[src/rtl/min_pkg.sv]
// Shared definitions for the streaming minimum finder and its tracker cell.
// Holds default widths, the frame-collection state type and the sentinel value.
package min_pkg;

  localparam int MIN_DATA_W = 4;
  localparam int MIN_N      = 16;
  localparam int MIN_IDX_W  = $clog2(MIN_N);

  localparam logic [MIN_DATA_W-1:0] MAX_VAL = {MIN_DATA_W{1'b1}};

  typedef enum logic {
    COLLECT = 1'b0,
    DONE    = 1'b1
  } state_t;

endpackage

[src/rtl/min_track_cell.sv]
// Combinational update of the (smallest, second-smallest, index) tracker for one sample.
// Shared with the parallel-finder regression model, so it carries no state of its own.
module min_track_cell #(
  parameter int DATA_W = 4,
  parameter int IDX_W  = 4
) (
  input  logic [DATA_W-1:0] cur_min1,
  input  logic [DATA_W-1:0] cur_min2,
  input  logic [IDX_W-1:0]  cur_idx,
  input  logic [DATA_W-1:0] d,
  input  logic [IDX_W-1:0]  cnt,
  input  logic              first,
  output logic [DATA_W-1:0] nxt_min1,
  output logic [DATA_W-1:0] nxt_min2,
  output logic [IDX_W-1:0]  nxt_idx
);

  // Strict less-than keeps the earliest index on ties; an equal value falls through to min2.
  always_comb begin
    nxt_min1 = cur_min1;
    nxt_min2 = cur_min2;
    nxt_idx  = cur_idx;
    if (first) begin
      nxt_min1 = d;
      nxt_min2 = {DATA_W{1'b1}};
      nxt_idx  = '0;
    end else if (d < cur_min1) begin
      nxt_min2 = cur_min1;
      nxt_min1 = d;
      nxt_idx  = cnt;
    end else if (d < cur_min2) begin
      nxt_min2 = d;
    end
  end

endmodule

[src/rtl/min_stream_finder.sv]
// Serial minimum finder: collects N samples per frame over valid/ready and presents
// the smallest, second-smallest and first index of the smallest on a registered result port.
module min_stream_finder
  import min_pkg::*;
#(
  parameter int DATA_W = MIN_DATA_W,
  parameter int N      = MIN_N,
  parameter int IDX_W  = $clog2(N)
) (
  input  logic              clk,
  input  logic              rst_n,
  input  logic              in_valid,
  output logic              in_ready,
  input  logic [DATA_W-1:0] in_data,
  output logic              out_valid,
  input  logic              out_ready,
  output logic [DATA_W-1:0] min1,
  output logic [DATA_W-1:0] min2,
  output logic [IDX_W-1:0]  index_min1
);

  state_t            state;
  state_t            state_nxt;
  logic [IDX_W-1:0]  cnt;
  logic              accept;
  logic              last_beat;
  logic [DATA_W-1:0] cell_min1;
  logic [DATA_W-1:0] cell_min2;
  logic [IDX_W-1:0]  cell_idx;

  assign accept    = in_valid && (state == COLLECT);
  assign last_beat = (cnt == IDX_W'(N - 1));

  min_track_cell #(
    .DATA_W (DATA_W),
    .IDX_W  (IDX_W)
  ) u_cell (
    .cur_min1 (min1),
    .cur_min2 (min2),
    .cur_idx  (index_min1),
    .d        (in_data),
    .cnt      (cnt),
    .first    (cnt == '0),
    .nxt_min1 (cell_min1),
    .nxt_min2 (cell_min2),
    .nxt_idx  (cell_idx)
  );

  // Handshake flags depend only on the state register, never on inputs.
  always_comb begin
    state_nxt = state;
    in_ready  = 1'b0;
    out_valid = 1'b0;
    case (state)
      COLLECT: begin
        in_ready = 1'b1;
        if (accept && last_beat) state_nxt = DONE;
      end
      DONE: begin
        out_valid = 1'b1;
        if (out_ready) state_nxt = COLLECT;
      end
      default: state_nxt = COLLECT;
    endcase
  end

  always_ff @(posedge clk or negedge rst_n) begin
    if (!rst_n) begin
      state <= COLLECT;
      cnt   <= '0;
    end else begin
      state <= state_nxt;
      if (accept) cnt <= last_beat ? '0 : cnt + 1'b1;
    end
  end

  // Trackers only move on accepted beats, so they hold through gaps and the whole result phase.
  always_ff @(posedge clk or negedge rst_n) begin
    if (!rst_n) begin
      min1       <= {DATA_W{1'b1}};
      min2       <= {DATA_W{1'b1}};
      index_min1 <= '0;
    end else if (accept) begin
      min1       <= cell_min1;
      min2       <= cell_min2;
      index_min1 <= cell_idx;
    end
  end

endmodule

[config.mk]
export PLATFORM = ihp-sg13g2
export DESIGN_NAME = min_stream_finder
export DESIGN_NICKNAME = d
export VERILOG_FILES = /design/src/rtl/min_pkg.sv /design/src/rtl/min_track_cell.sv /design/src/rtl/min_stream_finder.sv
export SDC_FILE = /design/constraint.sdc
export NUM_CORES = 1
export LEC_CHECK = 0
export ABC_AREA = 1
export BUFFER_PORTS_ARGS = -buffer_cell sg13g2_buf_2
export CORE_AREA = 18 18 81 84
export DETAILED_ROUTE_END_ITERATION = 10
export DIE_AREA = 0 0 99 102
export MAX_ROUTING_LAYER = Metal4
export PLACE_DENSITY = 0.72
export SYNTH_ARGS = -nofsm -noshare
export SYNTH_HDL_FRONTEND = slang
export SYNTH_SLANG_ARGS = --single-unit
[constraint.sdc]
create_clock -name clk -period 1.3 [get_ports clk]
set_clock_uncertainty 0.05 [all_clocks]
set_input_delay 0.325 -clock clk [delete_from_list [all_inputs] [get_ports clk]]
set_output_delay 0.325 -clock clk [all_outputs]
set_load 0.1 [all_outputs]
==> impl_metrics.ini, run 1 <==
[pwr]
leakage_nw = 138
peakVddDrop_mv = 16.5
p_per_area_nw_per_um2 = 1450

[flow_run]
drv_cap = 0

[grt]
grt_usage_pct = 6.39
antenna_found_initial = 0
grt_pass1_vias = 843
grt_max_degree = 8
grt_pass1_wl_microns = 5050
overflow = 0

[yosys]
netlist_area_sq_um = 1620
syn_nets = 122
ys_seq_area_share_pct = 51.4
yosys.area.top_type = dfrbpq_1
ys_types = 17
postSynthAreaPerCell_sq_um = 14.2
synth_top_cell_area_share_pct = 51.4
ys_top_cells_by_area = dfrbpq_1 (51%), nand2_1 (15%), o21ai_1 (6.2%)
yosys_warnings = 1
syn-instance-count = 114
synth_seq_cells = 17

[finish]
syn2layout_area_growth_pct = 17.9
nets = 156
seq_area_sq_um = 835
final_common_cell = nand2_1
final_cell_mix = nand2_1 (34), buf_2 (27), inv_1 (17)
diodes = 0
num-fill-cells = 257
drive_above_1_share_pct = 24.2
multi_input_area_sq_um = 644

[status]
status = finished clean

[route]
drt-initial-drc-count = 59
ant_nets = 0
drc = 0
wire_per_inst_microns = 20.6
first_pass_iters = 4
num_vias = 810
routed_wl_microns = 3070
via_per_inst = 5.44

[clock_tree]
post-cts-setup-buffers = 0
clk_pin_slew_ns = 0.06
cts_buffer_depth = 2
cts.sinks = 17
hold_buffers = 0
cts.repair.resized = 0
numCtsBuffers = 5
cts_tree = built
root_buffer = buf_2
htreeDepth = 2
clk_latency_ns = 0.18

[timing]
fin_ws_ns = 0.224
slew-limit-headroom_pct = 90.8
hold_violations = 0
worst_pin_slew_ns = 0.232
rsz0062_at_grt = no
finalSetupViolCount = 0
finalMaxSlewViolations = 0
drv_fanout = 0
fin_setup_tns_ns = 0
max_freq_mhz = 929
period_needed_ns = 1.08
timing.final.crit_share_pct = 82.8

[min_path]
min_path_type = input port to flip-flop
holdPathStages = 2
hold_end = state
hp-start = out_ready

[die]
die_y_microns = 102
core_area_sq_um = 4010
die-area_sq_um = 10100
ios = 22
std_cell_rows = 17
die_w_microns = 99
nWellTaps = 0
start_util_pct = 40.4

[worst_setup_path]
cp.arrival_ns = 1.08
cp_max_fo = 7
reg2reg_depth = 9
crit_required_ns = 1.30
reg2reg_slack_ns = 0.22
regToRegStartpoint = min1[2]
path_class = input port to flip-flop
crit_path_end_kind = flip-flop
timing.rr.end = min1[2]
startpoint_type = input port

[placement]
post-dp-hpwl_microns = 2520
io_buffers = 21
place_ws_ns = 0.0532
routabilityCongestion = 0.639
-- where the power goes --
group,internal (mW),switching [mW]
Sequential,1.06,0.114
Combinational,0.331,1.07
Clock,0.0833,0.117
-- stage by stage --
stage	cells	cell area [sq um]	hold slack (ns)	utilization [%]	power [mW]
after floorplan	114	1630	0.221	-	2.29
after global placement	141	1850	0.232	46.1	2.57
after detailed placement	141	1850	0.233	46.1	2.59
after CTS	149	1910	0.220	47.6	2.79
after global routing	149	1910	0.231	47.6	2.92
final	149	1910	0.225	47.6	2.77
-- worst max path at each step --
stage                          start       endpoint  depth (start not counted)
after global placement    in_data[1]        min1[2]                         10
after global routing         min1[1]        min1[2]                          9
after detailed placement  in_data[2]        min1[2]                         10
after CTS                    min1[2]        min1[2]                          9
after floorplan              min1[3]  index_min1[0]                          7
final                     in_data[2]        min1[2]                         10
-- critical path, stage by stage --
cell,delay (ns)
buf_2,0.08
nor2_1,0.04
nor2_1,0.07
nand2_1,0.07
nand2_2,0.06
nand3_1,0.09
nand2_2,0.08
buf_1,0.14
nand2_1,0.07
o21ai_1,0.05
-- cell families (layout without fill, tap and decap cells) --
family          after synthesis  count (layout)  share of synthesized area, %
compound gates               15              15                          8.62
simple gates                 58              58                          28.4
xor+xnor                      3               3                          2.69
flops                        17              17                          51.4
buf+inv                      21              56                          8.85
-- cells in the mapped netlist (all sizes together) --
cell    count
nand2      37
inv        19
dfrbpq     17
o21ai      11
nand3       9
nor2        6
nor2b       3
xnor2       3
a21oi       2
a22oi       2
buf         2
nand2b      1
nand4       1
nor3        1
-- metal layers --
layer	global-route usage, %	wire length (microns)
Metal5	-	0
Metal3	7.17	1330
Metal4	0.282	127
Metal2	11.5	1610
-- cell type report --
type | count | share of cell area, %
clock buffers | 5 | 2.37
clock inverters | 3 | 0.855
inverters | 19 | 6.27
multi-input cells | 76 | 33.7
flip-flops and latches | 17 | 43.7
repair buffers | 29 | 13.1
-- registers in the layout (all words and copies together), names as in the netlist --
| name | count |
|---|---|
| index_min1 | 4 |
| min1 | 4 |
| min2 | 4 |
| cnt | 4 |
| state | 1 |
Power figures use the tool's default switching activity.
==> inputs of run 2 (changes only) <==
Clock period 1.3 ns to 1.01 ns, I/O delays scaled along.
==> impl_metrics.ini, run 2 (synthesis results as in run 1) <==
[grt]
busiest_layer = Metal2
use_metal4_pct = 0
grt_max_degree = 9
grt_usage_pct = 7.04
grt_pass1_wl_microns = 5600
antenna_found_initial = 0
metal3_usage_pct = 8.06
grt_pass1_vias = 942
metal2_usage_pct = 12.8
overflow = 0

[die]
core_area_sq_um = 4010
die-area_sq_um = 10100
std_cell_rows = 17
die_w_microns = 99
die_y_microns = 102
ios = 22
nWellTaps = 0
start_util_pct = 40.4

[finish]
utilization_pct = 56.3
nets = 179
final_cell_mix = nand2_1 (27), buf_2 (25), buf_1 (23)
fin_cells = 172
final_area_sq_um = 2260
final_common_cell = nand2_1
diodes = 0
drive_above_1_share_pct = 38.4
syn2layout_area_growth_pct = 39.3

[worst_setup_path]
crit_path_end_kind = flip-flop
reg2reg_depth = 9
reg2reg_slack_ns = -0.04
crit_required_ns = 1.02
path_class = flip-flop to flip-flop
timing.rr.end = min1[1]
startpoint_type = flip-flop
regToRegStartpoint = min1[1]
cp.arrival_ns = 1.06
cp_max_fo = 8

[timing]
period_needed_ns = 1.05
timing.final.crit_share_pct = 104
finalSetupViolCount = 12
holdWs_ns = 0.144
fin_ws_ns = -0.0427
finalMaxSlewViolations = 0
worst_pin_slew_ns = 0.220
slew-limit-headroom_pct = 91.2
max_freq_mhz = 950
rsz0062_at_grt = yes
hold_violations = 0
drv_fanout = 0

[clock_tree]
cts_tree = built
numCtsBuffers = 5
root_buffer = buf_2
clk_latency_ns = 0.19
cts_buffer_depth = 2
htreeDepth = 2
hold_buffers = 0
cts.sinks = 17
clk_pin_slew_ns = 0.05

[placement]
routabilityCongestion = 0.613
placed_area_sq_um = 2030
post-dp-hpwl_microns = 2600
io_buffers = 21
dpl.cell_count = 158

[status]
status = finished, violations left
violations = setup timing

[route]
routed_wl_microns = 3410
drt-initial-drc-count = 63
via_per_inst = 5.31
num_vias = 914
wire_per_inst_microns = 19.8
first_pass_iters = 4
ant_nets = 0
drc = 0

[flow_run]
drv_cap = 0

[min_path]
hold_end = state
hp-start = out_ready
min_path_type = input port to flip-flop
holdPathStages = 2

[pwr]
p_switching_mw = 1.78
share_comb_of_total_power_pct = 54.6
p_seq_share_pct = 38.9
p_per_area_nw_per_um2 = 1760
clock_power_share_pct = 6.5
intPower_mw = 2.20
finalPower_mw = 3.98
switching_share_pct = 44.7
leakage_nw = 123
peakVddDrop_mv = 13.6
==> run 2: changes by cell type in the layout (fill, tap and decap cells not counted), moves of 4 or more <==
cell      change
buf_1        +16
nand2_1       -7
nand2_2       +7
dfrbpq_1      -6
dfrbpq_2      +6
inv_1         -6
buf_8         +5
inv_2         +5
buf_4         +4
nor2_1        -4
nor2_2        +4
==> run 2: how the worst max path moves through the flow <==
| stage | cells after the start | end | startpoint |
|---|---|---|---|
| 2_1_floorplan | 7 | min2[3] | state |
| 3_3_place_gp | 9 | min2[3] | in_data[0] |
| 3_5_place_dp | 10 | index_min1[0] | in_data[2] |
| 4_1_cts | 6 | min1[1] | cnt[1] |
| 5_1_grt | 9 | min1[1] | min1[1] |
| 6_report | 9 | min1[1] | min1[1] |
==> run 2: stage by stage <==
step	setup WS, ns	TNS, ns
global route	-0.132	-1.39
detailed placement	-0.123	-1.17
global placement	-0.0854	-0.813
finish	-0.0427	-0.345
CTS	-0.0128	-0.0298
floorplan	0.00729	0
==> run 2: what timing repair did <==
action / CTS / global route
gates cloned: 0 / 0
pin swaps: 7 / 8
resized for setup: 6 / 20
endpoints found under the setup margin: 10 / 18
setup buffers: 2 / 4
==> run 2: power by group through the flow <==
| stage | logic (mW) | clock network (mW) | registers (mW) |
|---|---|---|---|
| after floorplan | 1.17 | 0 | 1.82 |
| after global placement | 1.92 | 0 | 1.53 |
| after detailed placement | 1.94 | 0 | 1.54 |
| after CTS | 2.04 | 0.270 | 1.53 |
| after global routing | 2.34 | 0.296 | 1.58 |
| final | 2.17 | 0.260 | 1.55 |
==> run 2: worst max-delay path, stage by stage, from the launching register on <==
cell	delay (ns)
dfrbpq_2	0.22
nor2_2	0.05
nor2_2	0.08
nand2_2	0.06
nand2_2	0.03
nand3_1	0.10
nand2_2	0.13
buf_8	0.11
nand2_1	0.05
o21ai_1	0.05
==> run 2: area by class of cell <==
cell class | instances | area (sq um)
Inverter | 19 | 142
Clock buffer | 5 | 45.4
Clock inverter | 3 | 16.3
Fill cell | 236 | 1750
Sequential cell | 17 | 846
Timing Repair Buffer | 52 | 524
Multi-Input combinational cell | 76 | 684
==> run 2: per-layer routing <==
metal	part of all wire [%]	vias to the layer above	routed length [microns]
Metal4	2.7	0	91
Metal1	-	488	-
Metal5	0	-	0
Metal2	55	408	1870
Metal3	42	18	1450
==> inputs of run 3 (changes only) <==
Settings changed: ABC_AREA 1 to not set, HOLD_SLACK_MARGIN set to 0.02, PLACE_DENSITY 0.72 to 0.74.
==> impl_metrics.ini, run 3 <==
[yosys]
netlist_area_sq_um = 1670
synth_top_cell_area_share_pct = 49.9
ys_types = 23
syn-instance-count = 103
synth.most_common_cell = dfrbpq_1
yosys_warnings = 1
ys_top_cells_by_area = dfrbpq_1 (50%), a21oi_1 (6.5%), mux2_1 (5.4%)
synth_seq_cells = 17
yosys.area.top_type = dfrbpq_1
ys_seq_area_share_pct = 49.9
synth_ff_type = dfrbpq_1
synth_common_cells = dfrbpq_1 (17), inv_1 (13), a21oi_1 (12)
postSynthAreaPerCell_sq_um = 16.2
syn_nets = 111

[grt]
grt_pass1_vias = 938
antenna_found_initial = 0
overflow = 0
grt_usage_pct = 7.60
grt_pass1_wl_microns = 5980
grt_max_degree = 9

[worst_setup_path]
cp_max_fo = 3
regToRegStartpoint = min1[0]
reg2reg_slack_ns = -0.15
timing.rr.end = min2[0]
worst-path-buf-inv = 2
crit_required_ns = 1.03
cpPeakStageDelay_ns = 0.19
crit_chain = or2_1, nor3_1, or4_1, buf_1, buf_1, a21oi_1, or2_1, o21ai_1
path_class = flip-flop to flip-flop
crit_slowest_cell = dfrbpq_1
cp.arrival_ns = 1.18
cp_top_family = simple AND/OR/NAND/NOR gates
startpoint_type = flip-flop
crit_path_end_kind = flip-flop
reg2reg_depth = 8

[timing]
drv_fanout = 0
slew-limit-headroom_pct = 91.4
max_freq_mhz = 860
finalSetupViolCount = 12
fin_ws_ns = -0.153
rsz0062_at_grt = yes
period_needed_ns = 1.16
finalMaxSlewViolations = 0
worst_pin_slew_ns = 0.216
hold_violations = 0
timing.final.crit_share_pct = 115

[placement]
post-dp-hpwl_microns = 2850
io_buffers = 21
routabilityCongestion = 0.586
placed_area_sq_um = 2140
place_ws_ns = -0.277

[clock_tree]
cts_buffer_depth = 2
htreeDepth = 2
clk_pin_slew_ns = 0.06
root_buffer = buf_2
clk_latency_ns = 0.19
cts_tree = built
cts.sinks = 17
numCtsBuffers = 5

[die]
die-area_sq_um = 10100
ios = 22
core_area_sq_um = 4010
std_cell_rows = 17
start_util_pct = 41.6
die_w_microns = 99
nWellTaps = 0
die_y_microns = 102

[finish]
diodes = 0
nets = 178
final_cell_mix = buf_1 (31), buf_2 (22), inv_1 (14), dfrbpq_1 (14), buf_8 (13)
utilization_pct = 63.2
syn2layout_area_growth_pct = 51.9
final_area_sq_um = 2530
final_common_cell = buf_1
drive_above_1_share_pct = 32.2

[pwr]
p_per_area_nw_per_um2 = 1720
leakage_nw = 113
peakVddDrop_mv = 12.8

[min_path]
min_path_type = input port to flip-flop
hp-start = in_data[1]
holdPathStages = 2
hold_end = min1[1]

[route]
drt-initial-drc-count = 38
num_vias = 949
drt-metal2-wl_microns = 2200
drc = 0
wire_per_inst_microns = 22.5
first_pass_iters = 4
ant_nets = 0
dr_wl_metal4_microns = 189
routed_wl_microns = 3840
via_per_inst = 5.55
wl_metal3_microns = 1450

[status]
violations = setup timing
status = finished, violations left

[flow_run]
drv_cap = 0
## run 3: changes by cell type after synthesis, moves of 3 or more
cell / before / now
a21o_1: 0 / 4
a21oi_1: 2 / 12
and2_1: 0 / 3
inv_2: 3 / 0
mux2_1: 0 / 5
nand2_1: 34 / 3
nand2_2: 3 / 0
nand3_1: 9 / 1
nor2_1: 6 / 11
nor2b_1: 3 / 0
nor3_1: 1 / 5
or2_1: 0 / 3
## run 3: cell type report
cell class,instances,area [sq um]
multi-input combinational,70,771
sequential,17,838
clock inverter,3,16.3
fill,210,1480
timing repair buffer,63,777
clock buffer,5,45.4
inverter,13,85.3
## run 3: routing by layer
metal | share of wire (%) | vias to the layer above | GRT usage, %
Metal3 | 38 | 37 | 7.69
Metal4 | 4.9 | 0 | 0
Metal1 | - | 494 | -
Metal5 | 0 | - | -
Metal2 | 57 | 418 | 15.1
## run 3: worst max path at each step
stage,start,end,slack [ns],cells after the start
floorplan,in_data[1],min2[2],-0.19,6
global placement,in_data[1],min2[1],-0.25,8
detailed placement,in_data[1],min2[0],-0.28,8
CTS,min1[1],min2[3],-0.15,6
global route,min1[1],min2[3],-0.27,6
finish,min1[0],min2[0],-0.15,8
## run 3: through the flow
step / cells / setup TNS (ns) / hold slack, ns / power, mW
2_1_floorplan: 103 / -0.982 / 0.226 / 2.93
3_3_place_gp: 160 / -2.27 / 0.257 / 3.44
3_5_place_dp: 160 / -2.71 / 0.261 / 3.50
4_1_cts: 169 / -1.21 / 0.161 / 4.00
5_1_grt: 171 / -2.19 / 0.162 / 4.56
6_report: 171 / -1.23 / 0.172 / 4.35
## run 3: cell families after synthesis
group / after synthesis / share of synthesized area, %
simple gates: 31 / 16.0
compound gates: 30 / 18.1
flops: 17 / 49.9
buf+inv: 16 / 7.07
mux: 5 / 5.44
xor+xnor: 4 / 3.48
## run 3: timing repair
item                                    4_1_cts  5_1_grt
endpoints found under the setup margin       20       20
hold buffers                                  0        0
pin swaps                                     5        3
setup buffers                                 2        2
gates resized for setup                      23       21
## run 3: where the power goes
group / total, mW / internal (mW) / switching (mW)
Clock: 0.269 / 0.107 / 0.162
Combinational: 2.60 / 1.08 / 1.52
Sequential: 1.48 / 1.36 / 0.127
